### config.mk
export PLATFORM = ihp-sg13g2
export DESIGN_NAME = sw_debouncer
export DESIGN_NICKNAME = d
export VERILOG_FILES = /design/src/rtl/sw_debouncer_pkg.sv /design/src/rtl/debounce_ch.sv /design/src/rtl/sw_debouncer.sv
export SDC_FILE = /design/constraint.sdc
export NUM_CORES = 1
export LEC_CHECK = 0
export BUFFER_PORTS_ARGS = -buffer_cell sg13g2_buf_4
export CAP_MARGIN = 15
export CORE_MARGIN = 20
export CORE_UTILIZATION = 50
export CTS_CLUSTER_SIZE = 8
export DETAILED_ROUTE_END_ITERATION = 10
export PLACE_DENSITY = 0.71
export SYNTH_ARGS = -nofsm -noshare
export SYNTH_HDL_FRONTEND = slang
export SYNTH_HIERARCHICAL = 1
export SYNTH_SLANG_ARGS = --single-unit
### constraint.sdc
create_clock -name clock -period 1.2 [get_ports clock]
set_input_delay 0.06 -clock clock [delete_from_list [all_inputs] [get_ports clock]]
set_output_delay 0.06 -clock clock [all_outputs]
set_load 0.03 [all_outputs]
### src/rtl/sw_debouncer_pkg.sv
// Shared types and constants for the switch/button debouncer.
// Auto-repeat behaviour is selected by the SW_DEBOUNCER_AUTO_REPEAT_EN macro.
package sw_debouncer_pkg;

   typedef enum logic [1:0] {
      IDLE_LO = 2'd0,
      WAIT_HI = 2'd1,
      IDLE_HI = 2'd2,
      WAIT_LO = 2'd3
   } state_t;

   localparam int DEBOUNCE_CYCLES_DEF = 500000;
   localparam int REPEAT_CYCLES_DEF   = 12500000;

   // Width able to hold 0..n-1, never less than one bit.
   function automatic int cnt_width(input int n);
      return (n < 2) ? 1 : $clog2(n);
   endfunction

endpackage

### src/rtl/debounce_ch.sv
// Single debounce channel: 2-flop synchronizer, debounce FSM with stability counter,
// registered level/rise/fall. Auto-repeat on rise when SW_DEBOUNCER_AUTO_REPEAT_EN is defined.
module debounce_ch
   import sw_debouncer_pkg::*;
#(
   parameter int DEBOUNCE_CYCLES = DEBOUNCE_CYCLES_DEF,
   parameter int REPEAT_CYCLES   = REPEAT_CYCLES_DEF
) (
   input  logic clock,
   input  logic reset,
   input  logic raw,
   output logic level,
   output logic rise,
   output logic fall
);

   localparam int            CW       = cnt_width(DEBOUNCE_CYCLES);
   localparam logic [CW-1:0] CNT_LAST = CW'(DEBOUNCE_CYCLES - 1);

   logic          s1, s;
   state_t        state, state_nxt;
   logic [CW-1:0] cnt, cnt_nxt;
   logic          level_nxt, rise_nxt, fall_nxt;

`ifdef SW_DEBOUNCER_AUTO_REPEAT_EN
   localparam int            RW       = cnt_width(REPEAT_CYCLES);
   localparam logic [RW-1:0] RPT_LAST = RW'(REPEAT_CYCLES - 1);

   logic [RW-1:0] rcnt, rcnt_nxt;
`else
   // The repeat period has no effect in this build.
   logic unused_repeat;
   assign unused_repeat = (REPEAT_CYCLES < 1);
`endif

   // NOTE: non-blocking assignments make s1 and s a true two-stage pipeline;
   // blocking ones would collapse them into a single flop.
   always_ff @(posedge clock) begin
      if (reset) begin
         s1 <= 1'b0;
         s  <= 1'b0;
      end else begin
         s1 <= raw;
         s  <= s1;
      end
   end

   always_ff @(posedge clock) begin
      if (reset) begin
         state <= IDLE_LO;
         cnt   <= '0;
         level <= 1'b0;
         rise  <= 1'b0;
         fall  <= 1'b0;
`ifdef SW_DEBOUNCER_AUTO_REPEAT_EN
         rcnt  <= '0;
`endif
      end else begin
         state <= state_nxt;
         cnt   <= cnt_nxt;
         level <= level_nxt;
         rise  <= rise_nxt;
         fall  <= fall_nxt;
`ifdef SW_DEBOUNCER_AUTO_REPEAT_EN
         rcnt  <= rcnt_nxt;
`endif
      end
   end

   // NOTE: every output of this block gets a default first so no path leaves
   // one unassigned, which would otherwise infer a latch.
   always_comb begin
      state_nxt = state;
      cnt_nxt   = cnt;
      level_nxt = level;
      rise_nxt  = 1'b0;
      fall_nxt  = 1'b0;
`ifdef SW_DEBOUNCER_AUTO_REPEAT_EN
      rcnt_nxt  = '0;
`endif
      case (state)
         IDLE_LO: begin
            if (s) begin
               state_nxt = WAIT_HI;
               cnt_nxt   = '0;
            end
         end
         WAIT_HI: begin
            if (!s) begin
               state_nxt = IDLE_LO;
               cnt_nxt   = '0;
            end else if (cnt == CNT_LAST) begin
               state_nxt = IDLE_HI;
               cnt_nxt   = '0;
               level_nxt = 1'b1;
               rise_nxt  = 1'b1;
            end else begin
               cnt_nxt = cnt + CW'(1);
            end
         end
         IDLE_HI: begin
            if (!s) begin
               state_nxt = WAIT_LO;
               cnt_nxt   = '0;
            end else begin
`ifdef SW_DEBOUNCER_AUTO_REPEAT_EN
               // Leaving takes priority over a repeat due on the same edge.
               if (rcnt == RPT_LAST) begin
                  rise_nxt = 1'b1;
                  rcnt_nxt = '0;
               end else begin
                  rcnt_nxt = rcnt + RW'(1);
               end
`endif
            end
         end
         WAIT_LO: begin
            if (s) begin
               state_nxt = IDLE_HI;
               cnt_nxt   = '0;
            end else if (cnt == CNT_LAST) begin
               state_nxt = IDLE_LO;
               cnt_nxt   = '0;
               level_nxt = 1'b0;
               fall_nxt  = 1'b1;
            end else begin
               cnt_nxt = cnt + CW'(1);
            end
         end
         default: begin
            state_nxt = IDLE_LO;
            cnt_nxt   = '0;
         end
      endcase
   end

endmodule

### src/rtl/sw_debouncer.sv
// Multi-channel switch/button conditioner: N_CH independent debounce channels.
// Optional auto-repeat on rise is enabled by defining SW_DEBOUNCER_AUTO_REPEAT_EN.
module sw_debouncer
   import sw_debouncer_pkg::*;
#(
   parameter int N_CH            = 3,
   parameter int DEBOUNCE_CYCLES = DEBOUNCE_CYCLES_DEF,
   parameter int REPEAT_CYCLES   = REPEAT_CYCLES_DEF
) (
   input  logic            clock,
   input  logic            reset,
   input  logic [N_CH-1:0] raw,
   output logic [N_CH-1:0] level,
   output logic [N_CH-1:0] rise,
   output logic [N_CH-1:0] fall
);

   for (genvar g = 0; g < N_CH; g++) begin : g_ch
      debounce_ch #(
         .DEBOUNCE_CYCLES (DEBOUNCE_CYCLES),
         .REPEAT_CYCLES   (REPEAT_CYCLES)
      ) u_ch (
         .clock (clock),
         .reset (reset),
         .raw   (raw[g]),
         .level (level[g]),
         .rise  (rise[g]),
         .fall  (fall[g])
      );
   end

endmodule

After elaboration in Yosys (flattened, before gate mapping)
Cells that the tools add are included.
W data, S select, Z words.
{ "classes": {"n_addsub": 3, "multipliers": 0, "n_div": 0, "magnitude_cmp": 0, "eq_ne": 36, "shift": 0, "muxes": 57, "n_bitwise": 9, "reduce_logical": 21} }
{ "op_table": {"columns": ["cell", "n"], "rows": [
  ["$mux W19", 15],
  ["$pmux W19 S4", 3],
  ["$add A19 B1 Y19 const B", 3],
  ["$eq A19 B19 Y1 const B", 3],
  ["$mux W2", 18],
  ["$ne A2 B1 Y1 const B", 12],
  ["$pmux W2 S4", 3],
  ["$reduce_or A3 Y1", 6],
  ["$mux W1", 15],
  ["$reduce_and A5 Y1", 3],
  ["$eq A2 B2 Y1 const B", 6],
  ["$ne A2 B2 Y1 const B", 6],
  ["$reduce_and A4 Y1", 3],
  ["$ne A3 B1 Y1 const B", 3],
  ["$ne A3 B3 Y1 const B", 3],
  ["$not A1 Y1", 9],
  ["$eq A2 B1 Y1 const B", 3],
  ["$logic_not A2 Y1", 3],
  ["$pmux W1 S2", 3],
  ["$reduce_and A2 Y1", 3],
  ["$reduce_bool A2 Y1", 3]
]} }
{ "totals": {"register_bits": 78, "latchBits": 0, "ram_bits": 0, "mem_bits_ro": 0, "output_inout_bits": 9, "memories": 0} }

Depth between registers and ports, before layout
Gate-level depths: netlist of the first run.
{ "depth": {"depth_word": 4, "ltp_mapped": 7} }

Modules after synthesis
The synthesis of the first run kept the hierarchy.
{ "modules_own_cells": {"columns": ["mod", "n_inst", "cells_each", "area_per_inst_um2"], "rows": [
  ["debounce_ch at g_ch[2].u_ch", 1, 172, 2690.6],
  ["debounce_ch at g_ch[0].u_ch", 1, 176, 2667.0],
  ["debounce_ch at g_ch[1].u_ch", 1, 169, 2661.5]
]} }

Least setup slack after synthesis of the first run
Ideal clock, no wire load.
{ "synth_path": {"path_type": "register to register", "startpoint": "register g_ch[0].u_ch.cnt[2]", "endpoint": "register g_ch[0].u_ch.cnt[10]", "setup_ps": 119, "arrival_ps": 1066, "t_required_ps": 1081, "slack_ps": 15, "stages_incl_launch_ff": 6, "path_buffers": 0, "path_cell_list": "dfrbpq_1 nand4_1 nor2_2 nand4_1 a21o_1 a21o_1"} }
{ "synth_between": {"elab_chain_len": 4} }
{ "synth_rtl": {"columns": ["element", "line", "rtl"], "rows": [
  ["start: declaration", "debounce_ch.sv:22", "logic [CW-1:0] cnt, cnt_nxt;"],
  ["start signal: assignment", "debounce_ch.sv:60", "cnt <= cnt_nxt;"],
  ["$add A19 B1 Y19 or $eq A19 B19 Y1 (tied branches)", null, null],
  ["$mux W19 *", "debounce_ch.sv:92, debounce_ch.sv:121", null],
  ["$mux W19 (on tied branches)", "debounce_ch.sv:118, debounce_ch.sv:89", null],
  ["$pmux W19 S4 *", "debounce_ch.sv:81", "case (state)"]
]} }
Every way passes the cells marked *; elsewhere a longest branch is shown, timed or not.
A chain may end at the register's enable or synchronous reset.

Final worst setup path of the first run
{ "layout_path": {"startpoint": "register g_ch[0].u_ch.cnt[6]", "endpoint": "register g_ch[0].u_ch.level"} }
{ "layout_between": {"elab_chain_len": 3} }
{ "layout_rtl": {"columns": ["element", "line", "rtl"], "rows": [
  ["$eq A19 B19 Y1 *", "debounce_ch.sv:92, debounce_ch.sv:121", null],
  ["$ne A2 B1 Y1 (no source line)", null, null],
  ["$reduce_and A5 Y1 (no source line) *", null, null],
  ["end signal: assignment", "debounce_ch.sv:61", "level <= level_nxt;"],
  ["end: declaration", "debounce_ch.sv:12", "output logic level,"]
]} }
Marked as above.

==> impl_metrics.yaml, run 1 <==
timing:
  fin_skew_ps: 6.89
  drv_fanout: 1
  period_share_pct: 97.1
  fin_hold_ws_ps: 22.4
  slew_violations: 0
  fmax_ghz: 0.858
  hold_violations: 0
  period_needed_ps: 1170
  worst_pin_slew_ps: 308
  timing.final.ws_setup_ps: 34.3
  finalSetupViolCount: 0
  finalSetupTns_ps: 0
  max_slew_margin_pct: 87.7
  rsz0062_at_grt: "true"
floorplan:
  fp.dieArea_mm2: 0.0278
  pin_count: 14
  die_width_um: 167
  fp.dieH_um: 167
  row_count: 32
  n_tap_cell: 0
  start_util_pct: 52.5
  core-area_mm2: 0.0153
logic_synthesis:
  synth_seq_cells: 78
  ys_warn_count: 6
  synthesis.area_mm2: 0.00802
  syn_avg_cell_area_um2: 15.5
  ys_seq_area_share_pct: 47.7
  yosysTopAreaCell: "dfrbpq_1"
  synthCells: 517
  synth.area.top_cells: "dfrbpq_1, nand4_1, o21ai_1"
  yosys.cell_types.count: 34
  synth_ff_type: "dfrbpq_1"
  yosys.area.top_type_share_pct: 47.7
setup_path:
  critical_path_class: "reg2reg"
  worstSetupStartpointType: "register"
  arrival_ps: 1380
  crit_chain: "or2_1 -> nor4_1 -> buf_1 -> nand4_1 -> a21o_1 -> a21oi_1"
  reg2reg_slack_ps: 30
  critPathTopFamily: "simple AND/OR/NAND/NOR gates"
  cpPeakStageDelay_ps: 220
  crit_path_end_kind: "register"
  crit_required_ps: 1410
  cp_num_buf_inv: 1
  cp_slowest_cell: "dfrbpq_1"
  path_max_fanout: 6
pwr:
  vdd_drop_max_v: 0.00650
  power_density_mw_per_mm2: 543
  leakagePower_nw: 375
  total_power_mw: 5.40
status:
  outcome: "finished with violations"
  violations: "fanout limit"
clock_network:
  cts_buffers: 17
  path_clk_slew_ps: 30
  cts_tree: "built"
  root_buffer: "buf_4"
  clk_latency_ps: 330
  clockBufferDepth: 2
  clock-sinks: 78
  htree_levels: 4
drt:
  dr.pass1.iters: 4
  detail_route.vias_per_cell: 5.97
  routedWlPerCell_um: 19.8
  vias: 4260
  remaining_drc_errors: 0
  antenna_left: 0
  drt-total-wl_um: 14100
  detailedRoute.firstIterationViolations: 262
global_route:
  first_global_vias: 4155
  antenna_found_initial: 0
  grt_first_pass_wirelength_um: 23300
  grt_usage_pct: 6.91
  grt_max_degree: 17
  grt-ovfl-total: 0
placement:
  pre_cts_ws_ps: -25.0
  globalplace.congestion: 0.484
  hpwl_um: 10400
  numPortBuffers: 13
  place_area_mm2: 0.00921
flow_run:
  max_cap_violations: 0
finish:
  finish.instance_area_mm2: 0.00995
  multiInputGateArea_mm2: 0.00391
  area_growth_syn_to_layout_pct: 24.0
  seq_area_mm2: 0.00384
  n_fill_cell: 790
  final_nets: 718
  drive_gt1_share_pct: 13.2
  num_antenna_cells: 0
min_path:
  hp-class: "in2reg"
placed cells by master, fill, tap and decap left out, types with 3 or more instances in the layout:
cell type	count
a21o_1	7
a21oi_1	36
a22oi_1	16
and2_1	9
and4_1	4
buf_1	82
buf_2	23
buf_4	15
buf_8	17
dfrbpq_1	66
dfrbpq_2	12
dlygate4sd3_1	3
inv_1	29
mux2_1	4
nand2_1	39
nand2b_1	9
nand3_1	33
nand3b_1	16
nand4_1	44
nor2_1	42
nor2_2	6
nor2b_1	11
nor3_1	15
nor4_1	14
nor4_2	12
o21ai_1	42
or2_1	8
or4_1	5
tiehi	78
xor2_1	3
per-stage QoR:
stage	utilization, %	cells
floorplan	-	592
global placement	60.3	669
detailed placement	60.3	669
CTS	63.4	691
global route	65.1	713
finish	65.1	713
where the power goes:
group,internal (mW),total (mW),switching [mW]
combinational,0.0619,0.175,0.113
sequential,3.54,3.55,0.00953
clock,1.01,1.68,0.668
total,4.61,5.40,0.790
worst reg2reg max path: cells and delay by family (launching register included):
kind,cells,stage delay [ps]
flip-flops,1,220
AO/OA/AOI/OAI,2,230
AND/OR/NAND/NOR,3,470
buffers and inverters,1,130
state kept, by name, summed over array words and instances (netlist names):
name and cells:
g_ch.u_ch/cnt 57, g_ch.u_ch/level 3, g_ch.u_ch/s1 3, g_ch.u_ch/fall 3, g_ch.u_ch/s 3, g_ch.u_ch/rise 3
g_ch.u_ch/state 6
kinds of logic (layout without fill, tap and decap cells):
logic type	after synthesis	count (layout)	share of synthesized area (%)
and+or+nand+nor	277	277	34.0
AOI/OAI and AO/OA	104	104	12.6
DFF	78	78	47.7
buffers and inverters	48	169	3.98
muxes	4	4	0.905
other	3	78	0.272
xor gates and xnor gates	3	3	0.543
area by class of cell:
class	count	share of cell area (%)
clock buffers	17	3.94
clock inverters	2	0.109
inverters	27	1.48
multi-input cells	388	39.3
flip-flops and latches	78	38.6
tie cells	78	5.69
repair buffers	123	10.9
final timing paths:
check	start	end	depth (start not counted)
hold / removal	reset	g_ch[2].u_ch/cnt[15]	4
setup reg to reg	g_ch[0].u_ch/cnt[6]	g_ch[0].u_ch/level	6
setup / recovery	g_ch[0].u_ch/cnt[6]	g_ch[0].u_ch/level	6
hold reg to reg	g_ch[1].u_ch/s1	g_ch[1].u_ch/s	1
cells in the mapped netlist, drive strengths merged (7+ instances only):
cell	number
a21o	7
a21oi	38
a22oi	16
and2	10
buf	21
dfrbpq	78
inv	27
nand2	41
nand2b	10
nand3	33
nand3b	16
nand4	44
nor2	48
nor2b	11
nor3	17
nor4	26
o21ai	42
or2	9
layer usage:
| layer | track usage [%] | vias to the layer above | wire length [um] |
|---|---|---|---|
| Metal5 | 0 | - | 0 |
| Metal3 | 10.6 | 116 | 5950 |
| Metal4 | 0 | 0 | 513 |
| Metal2 | 17.9 | 1881 | 7640 |
| Metal1 | - | 2263 | - |
what timing repair did:
item	4_1_cts	5_1_grt
gates cloned	0	0
resized for setup	2	31
hold endpoints to repair	3	0
hold buffers	3	0
pin swaps	0	24
setup buffers	0	22
endpoints found under the setup margin	2	48
Note: power is estimated with default switching activity, not from simulation.
==> run 2: changes to the inputs <==
Settings changed: ABC_AREA from default to 1, HOLD_SLACK_MARGIN from default to 0.06, PLACE_DENSITY 0.71 to 0.72.
==> run 2 against run 1 <==
Net effect: the run ends with fanout limit, setup timing unresolved; global-route usage is 0.46 points higher; clock power rose by 9%; non-clock buffer count rose by 58; worst hold slack gained 230 ps; worst setup slack got worse by 390 ps; first-iteration DRC count shrank 30%; maximum frequency fell by 25%; via count shrank 2.7%; power is 2.2% higher; largest cell class is now registers.
==> impl_metrics.yaml, run 2 <==
drt:
  drt-total-wl_um: 14200
  dr.pass1.iters: 4
  route.metal3.wl_um: 5260
  remaining_drc_errors: 0
  vias: 4147
  highest_layer: "Metal5"
  wl_metal2_um: 8120
  routed-wl-metal4_um: 818
  detail_route.vias_per_cell: 5.39
  antenna_left: 0
  detailedRoute.firstIterationViolations: 184
  routedWlPerCell_um: 18.5
timing:
  hold_violations: 0
  fin_hold_ws_ps: 257
  finalSetupTns_ps: -6790
  timing.final.ws_setup_ps: -358
  rsz0062_at_grt: "true"
  period_share_pct: 130
  period_needed_ps: 1560
  fmax_ghz: 0.642
  drv_fanout: 1
  max_slew_margin_pct: 92.5
  finalSetupViolCount: 38
  fin_skew_ps: 4.65
  worst_pin_slew_ps: 187
  slew_violations: 0
logic_synthesis:
  ys_top_cells_by_count: "nand2_1, inv_1, dfrbpq_1"
  syn_avg_cell_area_um2: 14.9
  synth.area.top_cells: "dfrbpq_1, nand2_1, inv_1"
  ys_seq_area_share_pct: 52.2
  synthesis.area_mm2: 0.00732
  synthCells: 493
  synth_seq_cells: 78
  synth_most_common_cell: "nand2_1"
  yosys.area.top_type_share_pct: 52.2
  yosysTopAreaCell: "dfrbpq_1"
  yosys.cell_types.count: 25
  synth_ff_type: "dfrbpq_1"
  ys_warn_count: 6
floorplan:
  fp.dieArea_mm2: 0.0259
  start_util_pct: 51.9
  pin_count: 14
  core-area_mm2: 0.0141
  n_tap_cell: 0
  fp.dieH_um: 161
  die_width_um: 161
  row_count: 31
setup_path:
  reg2regPathDepth: 12
  reg2reg_slack_ps: -360
  path_max_fanout: 4
  crit_start: "g_ch[1].u_ch/cnt[0]"
  r2r_end: "g_ch[1].u_ch/cnt[17]"
  critical_path_class: "reg2reg"
  crit_required_ps: 1410
  crit_path_end_kind: "register"
  arrival_ps: 1770
  rr_startpoint: "g_ch[1].u_ch/cnt[0]"
  worstSetupStartpointType: "register"
global_route:
  grt_first_pass_wirelength_um: 22900
  grt_max_degree: 17
  first_global_vias: 4055
  grt-ovfl-total: 0
  grt_usage_pct: 7.37
  antenna_found_initial: 0
finish:
  regMostFlops: "g_ch.u_ch/cnt"
  finish.instance_area_mm2: 0.0101
  n_fill_cell: 638
  utilization_pct: 71.8
  final_nets: 762
  drive_gt1_share_pct: 19.6
  largest_register_ffs: 57
  reg_top3: "g_ch.u_ch/cnt x57, g_ch.u_ch/state x6"
  area_growth_syn_to_layout_pct: 38.5
  final_common_cell: "buf_1"
  final_cell_mix: "buf_1, tiehi, nand2_1"
  num_antenna_cells: 0
flow_run:
  max_cap_violations: 0
clock_network:
  htree_levels: 4
  cts_tree: "built"
  clockBufferDepth: 2
  clock-sinks: 78
  clk_latency_ps: 330
  root_buffer: "buf_4"
  cts_buffers: 17
  path_clk_slew_ps: 30
placement:
  place_area_mm2: 0.00890
  numPortBuffers: 13
  globalplace.congestion: 0.476
  hpwl_um: 9540
pwr:
  power_density_mw_per_mm2: 545
  vdd_drop_max_v: 0.0109
  leakagePower_nw: 307
  total_power_mw: 5.52
min_path:
  hp-class: "reg2reg"
  hold_end: "g_ch[0].u_ch/s"
  worst_hold_startpoint: "g_ch[0].u_ch/s1"
  holdPathStages: 1
status:
  outcome: "finished with violations"
  violations: "fanout limit, setup timing"
## run 2: cell count changes after synthesis, sizes merged, moves of 10 or more
cell / change
buf: -10
o21ai: -19
a221oi: +10
nand4: -23
nand2: +44
nor4: -21
nand3b: -14
nor3: +17
inv: +54
## run 2: worst max path at each step
stage | slack (ps) | endpoint
CTS | -270 | g_ch[1].u_ch/cnt[17]
finish | -360 | g_ch[1].u_ch/cnt[17]
detailed placement | -280 | g_ch[1].u_ch/cnt[17]
floorplan | -390 | g_ch[1].u_ch/cnt[17]
global route | -550 | g_ch[1].u_ch/cnt[17]
global placement | -220 | g_ch[1].u_ch/cnt[17]
## run 2: cell type report
class | instances | area, um2 | share of cell area [%]
repair buffers | 181 | 1580 | 15.6
tie cells | 78 | 566 | 5.58
clock buffers | 29 | 479 | 4.72
multi-input cells | 320 | 3180 | 31.4
clock inverters | 2 | 10.9 | 0.107
inverters | 81 | 475 | 4.69
flip-flops and latches | 78 | 3850 | 37.9
## run 2: repair_timing
action | CTS | global route
gates resized for setup | 23 | 71
endpoints found under the setup margin | 33 | 63
pin swaps | 18 | 40
endpoints found under the hold margin | 10 | 0
hold buffers | 5 | 0
setup buffers | 50 | 31
## run 2: routing by layer
layer,global-route usage [%],vias to the layer above
Metal1,-,2173
Metal2,20.2,1814
Metal3,10.4,158
Metal4,0.175,2
Metal5,0,-
## run 2: per-stage QoR
| stage | worst slack [ps] | std cells |
|---|---|---|
| finish | -358 | 769 |
| detailed placement | -281 | 692 |
| floorplan | -392 | 568 |
| CTS | -270 | 771 |
| global route | -551 | 769 |
| global placement | -222 | 692 |
## run 2: report_power, final
part / internal [mW] / switching (mW)
clock: 1.12 / 0.713
combinational: 0.0474 / 0.108
sequential: 3.53 / 0.00421
total: 4.70 / 0.825
## run 2: logic make-up after synthesis
kind of cell	share of synthesized area, %
other cells	0.297
flops	52.2
buf+inv	7.16
compound gates	10.3
simple gates	28.4
xor+xnor	1.59
## run 2: worst max-delay path: stages, from the launching register on
cell	delay, ps
dfrbpq_2	190
nand3_1	140
nor3_2	150
nand4_1	180
nor3_2	110
nand4_1	110
buf_2	120
nor3_2	120
nand2_1	100
nor2_1	80
nor2_1	40
o21ai_1	50
a21oi_1	70
